File: src/rtl/p2_sprite_pkg.sv
`default_nettype none
// ============================================================================
// Module      : p2_sprite_pkg
// Description : Shared definitions for the player-2 sprite renderer: action
//               codes, sprite geometry and the sprite ROM address layout
//               {row[3:0], action[2:0], frame[2:0]}.
// Revision    : 1.0 - initial release
// ============================================================================
package p2_sprite_pkg;

    // Native sprite edge length in ROM pixels (before magnification)
    localparam int SPRITE_SIZE = 16;

    // Animation geometry
    localparam int NUM_FRAMES  = 4;
    localparam int CUR_FRAME_W = 2;

    // ROM address field widths and positions
    localparam int ROW_W          = 4;
    localparam int ACT_W          = 3;
    localparam int FRAME_W        = 3;
    localparam int ADDR_W         = ROW_W + ACT_W + FRAME_W;
    localparam int ADDR_FRAME_LSB = 0;
    localparam int ADDR_ACT_LSB   = ADDR_FRAME_LSB + FRAME_W;
    localparam int ADDR_ROW_LSB   = ADDR_ACT_LSB + ACT_W;

    typedef enum logic [ACT_W-1:0] {
        ACT_STAY  = 3'd0,
        ACT_FWD   = 3'd1,
        ACT_BACK  = 3'd2,
        ACT_PUNCH = 3'd3,
        ACT_KICK  = 3'd4
    } action_e;

    // True for the codes that launch a one-shot move; 0 and 5-7 mean "stay"
    function automatic logic is_move(input logic [ACT_W-1:0] code);
        return (code >= ACT_FWD) && (code <= ACT_KICK);
    endfunction

    function automatic logic [ADDR_W-1:0] pack_rom_addr(
        input logic [ROW_W-1:0]       row,
        input logic [ACT_W-1:0]       act,
        input logic [CUR_FRAME_W-1:0] frame
    );
        logic [ADDR_W-1:0] addr;
        addr = '0;
        addr[ADDR_ROW_LSB   +: ROW_W]   = row;
        addr[ADDR_ACT_LSB   +: ACT_W]   = act;
        addr[ADDR_FRAME_LSB +: FRAME_W] = {1'b0, frame};
        return addr;
    endfunction

endpackage
`default_nettype wire

File: src/rtl/p2_anim_ctrl.sv
`default_nettype none
// ============================================================================
// Module      : p2_anim_ctrl
// Description : Two-state animation sequencer. IDLE loops frames 0-3 of the
//               stay action; PLAY runs frames 0-3 of a move once and returns
//               to IDLE. Each frame is held for TICKS_PER_FRAME frame ticks.
// Ports       : clk, rst_n        - clock, async active-low reset
//               frame_tick        - one pulse per video frame
//               action_req/start  - requested move and its launch pulse
//               busy              - a move is playing
//               cur_action/frame  - animation position, registered
// Revision    : 1.0 - initial release
// ============================================================================
module p2_anim_ctrl
    import p2_sprite_pkg::*;
#(
    parameter int TICKS_PER_FRAME = 6
) (
    input  logic                   clk,
    input  logic                   rst_n,
    input  logic                   frame_tick,
    input  logic [ACT_W-1:0]       action_req,
    input  logic                   action_start,
    output logic                   busy,
    output logic [ACT_W-1:0]       cur_action,
    output logic [CUR_FRAME_W-1:0] cur_frame
);

    localparam int C_TICK_W = (TICKS_PER_FRAME > 1) ? $clog2(TICKS_PER_FRAME) : 1;
    localparam logic [C_TICK_W-1:0]    C_TICK_LAST  = C_TICK_W'(TICKS_PER_FRAME - 1);
    localparam logic [CUR_FRAME_W-1:0] C_LAST_FRAME = CUR_FRAME_W'(NUM_FRAMES - 1);

    localparam logic [0:0] C_ST_IDLE = 1'b0;
    localparam logic [0:0] C_ST_PLAY = 1'b1;

    logic [0:0]             r_state_q,  w_state_d;
    logic [ACT_W-1:0]       r_action_q, w_action_d;
    logic [CUR_FRAME_W-1:0] r_frame_q,  w_frame_d;
    logic [C_TICK_W-1:0]    r_tick_q,   w_tick_d;

    always_comb begin
        w_state_d  = r_state_q;
        w_action_d = r_action_q;
        w_frame_d  = r_frame_q;
        w_tick_d   = r_tick_q;

        // An accepted start takes priority over a coincident tick, which is
        // dropped so the move always begins with a full-length frame 0.
        if ((r_state_q == C_ST_IDLE) && action_start && is_move(action_req)) begin
            w_state_d  = C_ST_PLAY;
            w_action_d = action_req;
            w_frame_d  = '0;
            w_tick_d   = '0;
        end else if (frame_tick) begin
            if (r_tick_q == C_TICK_LAST) begin
                w_tick_d = '0;
                if ((r_state_q == C_ST_PLAY) && (r_frame_q == C_LAST_FRAME)) begin
                    w_state_d  = C_ST_IDLE;
                    w_action_d = ACT_STAY;
                    w_frame_d  = '0;
                end else begin
                    // In IDLE the 2-bit frame wraps 3 -> 0 naturally
                    w_frame_d = r_frame_q + CUR_FRAME_W'(1);
                end
            end else begin
                w_tick_d = r_tick_q + C_TICK_W'(1);
            end
        end
    end

    always_ff @(posedge clk or negedge rst_n) begin
        if (!rst_n) begin
            r_state_q  <= C_ST_IDLE;
            r_action_q <= ACT_STAY;
            r_frame_q  <= '0;
            r_tick_q   <= '0;
        end else begin
            r_state_q  <= w_state_d;
            r_action_q <= w_action_d;
            r_frame_q  <= w_frame_d;
            r_tick_q   <= w_tick_d;
        end
    end

    assign busy       = (r_state_q == C_ST_PLAY);
    assign cur_action = r_action_q;
    assign cur_frame  = r_frame_q;

endmodule
`default_nettype wire

File: src/rtl/p2_sprite_render.sv
`default_nettype none
// ============================================================================
// Module      : p2_sprite_render
// Description : Renders the magnified player-2 sprite onto the VGA scan.
//               Stage 0 forms the ROM address from the scan row; stage 1
//               aligns column/in-box/video/mirror with the ROM output;
//               stage 2 registers pixel_on. Animation comes from p2_anim_ctrl.
// Ports       : clk, rst_n             - clock, async active-low reset
//               pixel_x/y, video_on    - scan position and visibility
//               frame_tick             - one pulse per video frame
//               pos_x/y, facing_left   - sprite placement and mirroring
//               action_req/start       - move request and launch pulse
//               rom_addr, rom_bitmap   - external sprite ROM (1-cycle read)
//               pixel_on               - opaque sprite pixel, 2-cycle latency
//               busy, cur_action/frame - animation status
// Revision    : 1.0 - initial release
// ============================================================================
module p2_sprite_render
    import p2_sprite_pkg::*;
#(
    parameter int SCALE_SHIFT     = 2,
    parameter int TICKS_PER_FRAME = 6
) (
    input  logic                   clk,
    input  logic                   rst_n,
    input  logic [9:0]             pixel_x,
    input  logic [9:0]             pixel_y,
    input  logic                   video_on,
    input  logic                   frame_tick,
    input  logic [9:0]             pos_x,
    input  logic [9:0]             pos_y,
    input  logic                   facing_left,
    input  logic [ACT_W-1:0]       action_req,
    input  logic                   action_start,
    output logic [ADDR_W-1:0]      rom_addr,
    input  logic [SPRITE_SIZE-1:0] rom_bitmap,
    output logic                   pixel_on,
    output logic                   busy,
    output logic [ACT_W-1:0]       cur_action,
    output logic [CUR_FRAME_W-1:0] cur_frame
);

    localparam logic [10:0] C_BOX = 11'(SPRITE_SIZE << SCALE_SHIFT);

    p2_anim_ctrl #(
        .TICKS_PER_FRAME (TICKS_PER_FRAME)
    ) u_anim_ctrl (
        .clk          (clk),
        .rst_n        (rst_n),
        .frame_tick   (frame_tick),
        .action_req   (action_req),
        .action_start (action_start),
        .busy         (busy),
        .cur_action   (cur_action),
        .cur_frame    (cur_frame)
    );

    // Stage 0: offsets in 11 bits so a scan left of / above the sprite
    // becomes a large value and fails the box test instead of wrapping.
    logic [10:0]      w_dx, w_dy;
    logic             w_in_box_d;
    logic [3:0]       w_col_d;
    logic [ROW_W-1:0] w_row;

    assign w_dx       = {1'b0, pixel_x} - {1'b0, pos_x};
    assign w_dy       = {1'b0, pixel_y} - {1'b0, pos_y};
    assign w_in_box_d = (w_dx < C_BOX) && (w_dy < C_BOX);
    assign w_col_d    = w_dx[SCALE_SHIFT +: 4];
    assign w_row      = w_dy[SCALE_SHIFT +: ROW_W];
    assign rom_addr   = pack_rom_addr(w_row, cur_action, cur_frame);

    // Stage 1: aligned with rom_bitmap
    logic       r_in_box_q, r_video_on_q, r_facing_q;
    logic [3:0] r_col_q;

    // Stage 2
    logic r_pixel_on_q, w_pixel_on_d;
    logic w_bit;

    // ROM bit 15 is the leftmost pixel; mirroring reads the row reversed.
    // A clear bit is opaque.
    assign w_bit        = r_facing_q ? rom_bitmap[r_col_q] : rom_bitmap[4'd15 - r_col_q];
    assign w_pixel_on_d = r_in_box_q & r_video_on_q & ~w_bit;

    always_ff @(posedge clk or negedge rst_n) begin
        if (!rst_n) begin
            r_in_box_q   <= 1'b0;
            r_video_on_q <= 1'b0;
            r_facing_q   <= 1'b0;
            r_col_q      <= '0;
            r_pixel_on_q <= 1'b0;
        end else begin
            r_in_box_q   <= w_in_box_d;
            r_video_on_q <= video_on;
            r_facing_q   <= facing_left;
            r_col_q      <= w_col_d;
            r_pixel_on_q <= w_pixel_on_d;
        end
    end

    assign pixel_on = r_pixel_on_q;

endmodule
`default_nettype wire

File: config.mk
export PLATFORM = ihp-sg13g2
export DESIGN_NAME = p2_sprite_render
export DESIGN_NICKNAME = d
export VERILOG_FILES = /design/src/rtl/p2_sprite_pkg.sv /design/src/rtl/p2_anim_ctrl.sv /design/src/rtl/p2_sprite_render.sv
export SDC_FILE = /design/constraint.sdc
export NUM_CORES = 1
export LEC_CHECK = 0
export BUFFER_PORTS_ARGS = -buffer_cell sg13g2_buf_1
export CAP_MARGIN = 20
export CELL_PAD_IN_SITES_DETAIL_PLACEMENT = 0
export CELL_PAD_IN_SITES_GLOBAL_PLACEMENT = 1
export CORE_MARGIN = 35
export CORE_UTILIZATION = 33
export DETAILED_ROUTE_END_ITERATION = 8
export GPL_TIMING_DRIVEN = 0
export PLACE_DENSITY_LB_ADDON = 0.1
export SLEW_MARGIN = 20
export SYNTH_ARGS = -nofsm -noshare
export SYNTH_HDL_FRONTEND = slang
export SYNTH_SLANG_ARGS = --single-unit
File: constraint.sdc
create_clock -name clk -period 1.35 [get_ports clk]
set_clock_uncertainty 0.1 [all_clocks]
set_input_delay 0.27 -clock clk [delete_from_list [all_inputs] [get_ports clk]]
set_output_delay 0.27 -clock clk [all_outputs]
set_load 0.01 [all_outputs]
==> flow_metrics.env, run 1 <==
export IMPL_violations="negative setup slack"
export IMPL_syn_instance_count=217
export IMPL_ys_seq_area_share_pct=28.1
export IMPL_place_inst=300
export IMPL_hold_violations=0
export IMPL_place_hpwl_mm=7.06
export IMPL_dpl_cell_area_mm2=0.00357
export IMPL_powerDensity_mw_per_mm2=491
export IMPL_synth_nets=282
export IMPL_fin_nets=378
export IMPL_vdd_ir_drop_max_mv=3.66
export IMPL_vias=1713
export IMPL_grt_pass1_vias=1783
export IMPL_drt_initial_drc_count=74
export IMPL_place_ws_ns=-0.387
export IMPL_min_period_over_period_pct=108
export IMPL_fp_dieArea_mm2=0.0272
export IMPL_grt_total_usage_pct=3.89
export IMPL_rsz0062_at_grt="yes"
export IMPL_stdcell_area_mm2=0.00375
export IMPL_synth_area_mm2=0.00297
export IMPL_cts_sinks=17
export IMPL_io_pins=82
export IMPL_status="finished, violations left"
export IMPL_setup_viol=5
export IMPL_fmax_mhz=685
export IMPL_cts_htree_levels=2
export IMPL_fp_row_count=24
export IMPL_hold_class="in2reg"
export IMPL_wl_metal2_mm=4.14
export IMPL_hold_path_startpoint="video_on"
export IMPL_viasPerCell=5.46
export IMPL_path_class="in2out"
export IMPL_hold_buffers=0
export IMPL_clockRootBuffer="buf_4"
export IMPL_r2r_start="r_col_q[2]"
export IMPL_overflow=0
export IMPL_drcViolationCount=0
export IMPL_p_total_mw=1.84
export IMPL_fin_setup_tns_ns=-0.358
export IMPL_instances_no_fill=314
export IMPL_place_gp_congestion=0.570
export IMPL_path_cells="buf_1, nand2b_2, o21ai_1, a21oi_1, and2_1, a21oi_2, nor2_2, xnor2_1, buf_2"
export IMPL_grt_first_pass_wirelength_mm=11.5
export IMPL_core_area_mm2=0.00858
export IMPL_leakage_nw=311
export IMPL_worst_pin_slew_ns=0.250
export IMPL_synth_cell_types=25
export IMPL_port_buffers=80
export IMPL_yosys_warnings=1
export IMPL_syn_area_per_cell_um2=13.7
export IMPL_start_util_pct=34.6
export IMPL_fillers=572
export IMPL_clock_latency_ns=0.18
export IMPL_dr_pass1_iters=4
export IMPL_tap_cells=0
export IMPL_ys_ff_latch=17
export IMPL_area_growth_pct=26.2
export IMPL_die_h_um=165
export IMPL_clockBufferDepth=2
export IMPL_grt_max_degree=9
export IMPL_slew_viol_final=0
export IMPL_cp_start_kind="primary input"
export IMPL_arrival_ns=1.09
export IMPL_dr_wl_metal3_mm=3.83
export IMPL_tritoncts="done"
export IMPL_antenna_found_initial=0
export IMPL_die_width_um=165
export IMPL_drv_fanout=0
export IMPL_synth_flop_cell="dfrbpq_1"
export IMPL_slew_headroom_pct=90.0
export IMPL_wl_per_cell_um=25.4
export IMPL_cts_inserted_buffers=5
export IMPL_path_max_fanout=4
export IMPL_crit_slowest_cell="o21ai_1"
export IMPL_drtAntennaViolNets=0
export IMPL_drive_above_1_share_pct=5.73
export IMPL_timing_final_crit_period_ns=1.46
export IMPL_maxCapViolCount=0
export IMPL_wl_mm=7.97
export IMPL_endpoint_kind="primary output"
export IMPL_cts_clk_slew_worst_paths_ns=0.04
export IMPL_setup_ws_ns=-0.109
export IMPL_crit_path_start="pixel_y[0]"
export IMPL_wl_metal4_um=7
export IMPL_max_stage_delay_ns=0.15
export IMPL_num_antenna_cells=0
export IMPL_worstPathRequired_ns=0.98
[state kept, by name (all words and copies together), names as in the netlist]
name                    flops
pixel_on                    1
r_col_q                     4
r_facing_q                  1
r_in_box_q                  1
r_video_on_q                1
u_anim_ctrl.busy            1
u_anim_ctrl.cur_action      3
u_anim_ctrl.cur_frame       2
u_anim_ctrl.r_tick_q        3
[critical path, delay by kind of cell]
| kind | cells | cell delay (ns) |
|---|---|---|
| AOI/OAI and AO/OA | 3 | 0.32 |
| buffers and inverters | 2 | 0.14 |
| and+or+nand+nor | 3 | 0.26 |
| xor gates and xnor gates | 1 | 0.09 |
[layout make-up]
cell class | count | area [um^2] | area share (%)
inverter | 22 | 120 | 3.20
clock inverter | 3 | 16.3 | 0.436
buffer | 6 | 43.5 | 1.16
sequential | 17 | 836 | 22.3
timing repair buffer | 91 | 670 | 17.9
clock buffer | 5 | 72.6 | 1.94
tie | 1 | 7.26 | 0.194
multi-input combinational | 169 | 1980 | 52.9
[where the power goes]
part	internal, mW	total (mW)	switching [mW]
combinational	0.337	0.627	0.290
sequential	0.864	0.952	0.0875
clock	0.142	0.260	0.117
total	1.34	1.84	0.495
[cell usage in the layout, fill, tap and decap left out, types with 9 or more instances in the layout]
master / instances
inv_1: 25
nand2_1: 17
o21ai_1: 14
dfrbpq_1: 15
nor3_1: 9
nor2_1: 22
nor2b_1: 14
buf_1: 92
mux4_1: 11
a21oi_1: 14
nand2b_1: 13
xnor2_1: 11
[cells in the mapped netlist, drive strengths merged (3+ instances only)]
cell type	instances	area share, %
a221oi	6	2.9
nand3	4	1.2
inv	22	4.0
nor2	23	5.6
nor2b	14	4.3
nand2b	14	4.3
nor4	3	1.1
a22oi	5	1.8
and2	3	0.92
nand2	18	4.4
a21oi	16	4.9
buf	8	2.0
mux4	11	14
xnor2	11	5.4
or2	3	0.92
xor2	6	2.9
nor3	10	3.1
o21ai	14	4.3
dfrbpq	17	28
[through the flow]
stage	hold slack (ns)	util [%]
CTS	0.0616	43.4
global route	0.0524	43.7
finish	0.0672	43.7
global placement	0.153	41.4
detailed placement	0.152	41.6
floorplan	0.148	-
[worst paths after layout]
check,end,slack [ns],depth (start not counted)
max,rom_addr[9],-0.11,9
min,r_video_on_q,0.07,1
max reg2reg,pixel_on,0.09,5
min reg2reg,pixel_on,0.16,1
max in group asynchronous,u_anim_ctrl.r_tick_q[1],0.38,3
min in group asynchronous,r_in_box_q,0.22,1
[what timing repair did]
action	CTS	global route
endpoints found under the setup margin	5	5
pin swaps	8	5
gates resized for setup	9	4
setup buffers	7	1
[per-layer routing]
| metal | global-route usage [%] | vias up | share of wire, % |
|---|---|---|---|
| Metal4 | 0 | 0 | 0.088 |
| Metal5 | 0 | - | 0 |
| Metal3 | 6.91 | 4 | 48 |
| Metal2 | 8.82 | 742 | 52 |
| Metal1 | - | 967 | - |
[cell families (layout without fill, tap and decap cells)]
family          count (synthesis)  count (layout)  synth area share, %
compound gates                 43              43                 14.8
mux                            12              12                 14.7
xor+xnor                       17              17                 8.31
simple gates                   97              97                 27.9
buf+inv                        30             127                 5.99
other cells                     1               1                0.245
flops                          17              17                 28.1
No activity file was read; power rests on OpenSTA's default activity.
==> inputs of run 2 (changes only) <==
--- a/config.mk
+++ b/config.mk
@@ -18,3 +18,4 @@
 export SYNTH_ARGS = -nofsm -noshare
 export SYNTH_HDL_FRONTEND = slang
 export SYNTH_SLANG_ARGS = --single-unit
+export TNS_END_PERCENT = 50
==> run 2 against run 1 <==
Compared with the run above:
- the flow still finishes with violations (negative setup slack)
- flip-flop and latch count unchanged
- setup slack worse by 0.065 ns
- largest power group unchanged
- die area unchanged
- worst hold slack about the same
- clock power about the same
- global-route usage about the same
- utilization about the same
- critical path depth unchanged
- total power up 0.21%
- cell count unchanged
- wire length up 0.46%
- final area about the same
==> flow_metrics.env, run 2 (synthesis gave the netlist of run 1 again) <==
export IMPL_fin_nets=378
export IMPL_fp_row_count=24
export IMPL_drv_fanout=0
export IMPL_num_antenna_cells=0
export IMPL_worstPathRequired_ns=0.98
export IMPL_clockRootBuffer="buf_4"
export IMPL_place_hpwl_mm=7.06
export IMPL_die_h_um=165
export IMPL_largest_register="r_col_q"
export IMPL_wl_per_cell_um=25.5
export IMPL_vdd_ir_drop_max_mv=3.68
export IMPL_slew_viol_final=0
export IMPL_die_width_um=165
export IMPL_place_gp_congestion=0.570
export IMPL_timing_final_crit_period_ns=1.52
export IMPL_largest_reg_flops=4
export IMPL_powerDensity_mw_per_mm2=492
export IMPL_setup_viol=4
export IMPL_dr_pass1_iters=4
export IMPL_antenna_found_initial=0
export IMPL_setup_ws_ns=-0.175
export IMPL_p_total_mw=1.84
export IMPL_clock_latency_ns=0.18
export IMPL_tritoncts="done"
export IMPL_overflow=0
export IMPL_fin_setup_tns_ns=-0.487
export IMPL_drtAntennaViolNets=0
export IMPL_hold_buffers=0
export IMPL_min_period_over_period_pct=113
export IMPL_hold_class="in2reg"
export IMPL_arrival_ns=1.15
export IMPL_vias=1719
export IMPL_endpoint_kind="primary output"
export IMPL_core_area_mm2=0.00858
export IMPL_cts_clk_slew_worst_paths_ns=0.04
export IMPL_mostFrequentLayoutCells="buf_1 (92), inv_1 (25), nor2_1 (22)"
export IMPL_grt_first_pass_wirelength_mm=11.4
export IMPL_fp_dieArea_mm2=0.0272
export IMPL_grt_total_usage_pct=3.88
export IMPL_place_inst=300
export IMPL_start_util_pct=34.6
export IMPL_wl_mm=8.01
export IMPL_drcViolationCount=0
export IMPL_stdcell_area_mm2=0.00375
export IMPL_violations="negative setup slack"
export IMPL_io_pins=82
export IMPL_port_buffers=80
export IMPL_cp_start_kind="primary input"
export IMPL_leakage_nw=310
export IMPL_path_class="in2out"
export IMPL_drive_above_1_share_pct=5.10
export IMPL_layout_commonest_cell="buf_1"
export IMPL_rsz0062_at_grt="yes"
export IMPL_grt_max_degree=9
export IMPL_drt_initial_drc_count=82
export IMPL_maxCapViolCount=0
export IMPL_instances_no_fill=314
export IMPL_tap_cells=0
export IMPL_path_max_fanout=4
export IMPL_worst_pin_slew_ns=0.250
export IMPL_status="finished, violations left"
export IMPL_clockBufferDepth=2
export IMPL_fmax_mhz=656
export IMPL_cts_inserted_buffers=5
export IMPL_cts_sinks=17
export IMPL_slew_headroom_pct=90.0
export IMPL_hold_ws_ns=0.0675
export IMPL_viasPerCell=5.47
export IMPL_grt_pass1_vias=1776
export IMPL_cts_htree_levels=2
export IMPL_dpl_cell_area_mm2=0.00357
export IMPL_area_growth_pct=26.3
export IMPL_hold_violations=0
[run 2: cell types whose count changed in the layout (fill, tap and decap cells not counted)]
| cell | delta |
|---|---|
| dfrbpq_1 | +2 |
| dfrbpq_2 | -2 |
| buf_2 | -1 |
| buf_4 | +1 |
[run 2: final timing paths]
check                           start                 endpoint  slack (ns)  cells after the start
min                          video_on             r_video_on_q        0.07                      1
min in group asynchronous       rst_n               r_in_box_q        0.22                      1
max in group asynchronous       rst_n  u_anim_ctrl.r_tick_q[1]        0.38                      3
min reg2reg                r_in_box_q                 pixel_on        0.16                      1
max                        pixel_y[0]              rom_addr[9]       -0.17                      9
max reg2reg                r_col_q[0]                 pixel_on        0.06                      6
[run 2: metal layers]
layer / routed length (um) / GRT usage [%] / vias up / share of wire, %
Metal5: 0 / 0 / - / 0
Metal4: 17 / 0 / 0 / 0.21
Metal1: - / - / 967 / -
Metal2: 4140 / 8.77 / 744 / 52
Metal3: 3860 / 6.91 / 8 / 48
[run 2: power breakdown]
part	total, mW	switching, mW	internal, mW
clock network	0.260	0.117	0.142
registers	0.925	0.0631	0.862
logic	0.658	0.317	0.342
total	1.84	0.497	1.35
[run 2: final cells by class]
type | instances | area [um^2]
Buffer | 8 | 67.1
Clock buffer | 5 | 72.6
Clock inverter | 3 | 16.3
Fill cell | 572 | 4830
Inverter | 22 | 120
Multi-Input combinational cell | 169 | 1980
Sequential cell | 17 | 833
Tie cell | 1 | 7.26
Timing Repair Buffer | 89 | 651
[run 2: timing repair]
item                                   in CTS  in global routing
cloned                                      0                  0
endpoints found under the hold margin       0                  0
setup endpoints to repair                   5                  6
setup buffers                               5                  1
pin swaps                                   6                  5
resized for setup                           6                  6
[run 2: worst max-delay path: stages]
cell and delay [ns]:
buf_1 0.05, nand2b_2 0.12, o21ai_1 0.19, a21oi_1 0.13, and2_1 0.11, a21oi_2 0.06, nor2_2 0.04, xnor2_1 0.09
buf_2 0.09
[run 2: per-stage QoR]
step / setup WS [ns] / util, %
2_1_floorplan: -0.108 / -
3_3_place_gp: -0.359 / 41.4
3_5_place_dp: -0.387 / 41.6
4_1_cts: -0.137 / 43.3
5_1_grt: -0.248 / 43.7
6_report: -0.175 / 43.7
==> inputs of run 3 (changes only) <==
--- a/config.mk
+++ b/config.mk
@@ -10,7 +10,7 @@
 export CELL_PAD_IN_SITES_DETAIL_PLACEMENT = 0
 export CELL_PAD_IN_SITES_GLOBAL_PLACEMENT = 1
 export CORE_MARGIN = 35
-export CORE_UTILIZATION = 33
+export CORE_UTILIZATION = 37
 export DETAILED_ROUTE_END_ITERATION = 8
 export GPL_TIMING_DRIVEN = 0
 export PLACE_DENSITY_LB_ADDON = 0.1
==> constraint.sdc (replaced) <==
create_clock -name clk -period 1.53 [get_ports clk]
set_clock_uncertainty 0.1 [all_clocks]
set_input_delay 0.306 -clock clk [delete_from_list [all_inputs] [get_ports clk]]
set_output_delay 0.306 -clock clk [all_outputs]
set_load 0.01 [all_outputs]
==> run 3 against run 2 <==
Compared with the run above:
- the run still ends with negative setup slack unresolved
- die area shrank 6.3%
- clock power decreased by 12%
- wire length is 0.29% lower
- final area up 1.1%
- flip-flop and latch count unchanged
- first-iteration DRC count shrank 9.8%
- setup slack better by 0.13 ns
- sequential share of layout area decreased by 0.24 points
- sequential power fell by 12%
- via count is 0.76% lower
- clock-buffer cell count unchanged
- largest power group unchanged
- highest routed layer unchanged
==> flow_metrics.env, run 3 (synthesis gave the netlist of run 1 again) <==
export IMPL_wl_per_cell_um=25.1
export IMPL_tap_cells=0
export IMPL_grt_pass1_vias=1748
export IMPL_crit_slowest_cell="o21ai_1"
export IMPL_slew_headroom_pct=87.1
export IMPL_drv_fanout=0
export IMPL_rsz0062_at_grt="yes"
export IMPL_arrival_ns=1.17
export IMPL_largest_register="r_col_q"
export IMPL_max_stage_delay_ns=0.19
export IMPL_largest_reg_flops=4
export IMPL_hold_buffers=0
export IMPL_grt_total_usage_pct=4.01
export IMPL_status="finished, violations left"
export IMPL_tritoncts="done"
export IMPL_crit_path_start="pixel_y[0]"
export IMPL_die_width_um=160
export IMPL_viasPerCell=5.36
export IMPL_timing_final_crit_period_ns=1.58
export IMPL_violations="negative setup slack"
export IMPL_drtAntennaViolNets=0
export IMPL_cts_clk_slew_worst_paths_ns=0.04
export IMPL_place_hpwl_mm=6.90
export IMPL_fp_row_count=22
export IMPL_min_period_over_period_pct=103
export IMPL_endpoint_kind="primary output"
export IMPL_vdd_ir_drop_max_mv=3.17
export IMPL_cts_inserted_buffers=5
export IMPL_place_gp_congestion=0.553
export IMPL_die_h_um=160
export IMPL_wl_mm=7.99
export IMPL_grt_max_degree=9
export IMPL_cp_start_kind="primary input"
export IMPL_cts_htree_levels=2
export IMPL_start_util_pct=40.0
export IMPL_drcViolationCount=0
export IMPL_hold_violations=0
export IMPL_drt_initial_drc_count=74
export IMPL_clockBufferDepth=2
export IMPL_grt_first_pass_wirelength_mm=11.4
export IMPL_r2r_slack_ns=0.09
export IMPL_io_pins=82
export IMPL_fmax_mhz=633
export IMPL_worst_pin_slew_ns=0.323
export IMPL_r2r_start="r_col_q[2]"
export IMPL_antenna_found_initial=0
export IMPL_fin_nets=382
export IMPL_setup_viol=3
export IMPL_hold_class="in2reg"
export IMPL_vias=1706
export IMPL_path_cells="buf_1, nand2b_2, o21ai_1, a21oi_1, and2_1, a21oi_2, nor2_2, xnor2_1, buf_2"
export IMPL_mostFrequentLayoutCells="buf_1 (98), inv_1 (25), nor2_1 (22)"
export IMPL_core_area_mm2=0.00742
export IMPL_slew_viol_final=0
export IMPL_path_max_fanout=4
export IMPL_clockRootBuffer="buf_4"
export IMPL_hold_path_startpoint="facing_left"
export IMPL_fp_dieArea_mm2=0.0255
export IMPL_powerDensity_mw_per_mm2=429
export IMPL_drive_above_1_share_pct=5.35
export IMPL_instances_no_fill=318
export IMPL_worstPathRequired_ns=1.12
export IMPL_cts_sinks=17
export IMPL_hold_ws_ns=0.104
export IMPL_dr_pass1_iters=4
export IMPL_leakage_nw=240
export IMPL_setup_ws_ns=-0.0491
export IMPL_clock_latency_ns=0.18
export IMPL_layout_commonest_cell="buf_1"
export IMPL_path_class="in2out"
export IMPL_num_antenna_cells=0
export IMPL_place_inst=300
export IMPL_overflow=0
export IMPL_port_buffers=80
export IMPL_maxCapViolCount=0
export IMPL_fillers=463
export IMPL_area_growth_pct=27.7
-- run 3: stage by stage --
step / TNS, ns / util, % / area (um^2) / total power [mW] / worst slack, ns
final: -0.0667 / 51.1 / 3790 / 1.63 / -0.0491
after global routing: -0.360 / 51.1 / 3790 / 1.73 / -0.109
after CTS: -0.0421 / 50.4 / 3740 / 1.64 / -0.0299
after detailed placement: -0.327 / 48.1 / 3570 / 1.40 / -0.263
after global placement: -0.539 / 47.8 / 3550 / 1.39 / -0.224
after floorplan: 0 / - / 2970 / 1.19 / 0.0162
-- run 3: path summary, 6_finish.rpt --
path / endpoint / depth (start not counted)
max reg2reg: pixel_on / 6
min: r_facing_q / 1
min reg2reg: pixel_on / 1
min in group asynchronous: u_anim_ctrl.r_tick_q[0] / 1
max in group asynchronous: r_col_q[1] / 3
max: rom_addr[9] / 9
-- run 3: where the power goes --
| part | internal [mW] | switching (mW) |
|---|---|---|
| Combinational | 0.302 | 0.279 |
| Sequential | 0.760 | 0.0557 |
| Clock | 0.126 | 0.103 |
| Total | 1.19 | 0.438 |
-- run 3: what timing repair did --
action	CTS	global route
setup endpoints to repair	2	4
setup buffers	8	2
gates cloned	0	0
pin swaps	8	11
resized for setup	7	5
-- run 3: routing by layer --
layer | track usage (%) | vias to the layer above | wire length, um
Metal1 | - | 974 | -
Metal2 | 9.75 | 714 | 4460
Metal3 | 6.62 | 18 | 3470
Metal4 | 0 | 0 | 63
Metal5 | 0 | - | 0
-- run 3: cell type report --
type	instances	area (um^2)	share of cell area (%)
plain buffers	8	58.1	1.53
clock buffers	5	72.6	1.91
clock inverters	3	16.3	0.431
inverters	22	120	3.16
multi-input cells	169	2000	52.8
flip-flops and latches	17	833	22.0
tie cells	1	7.26	0.191
repair buffers	93	680	18.0
-- run 3: worst max-delay path: cells and delay by family --
kind            cells  cell delay (ns)
compound gates      3             0.37
simple gates        3             0.27
buf+inv             2             0.14
xor+xnor            1             0.09
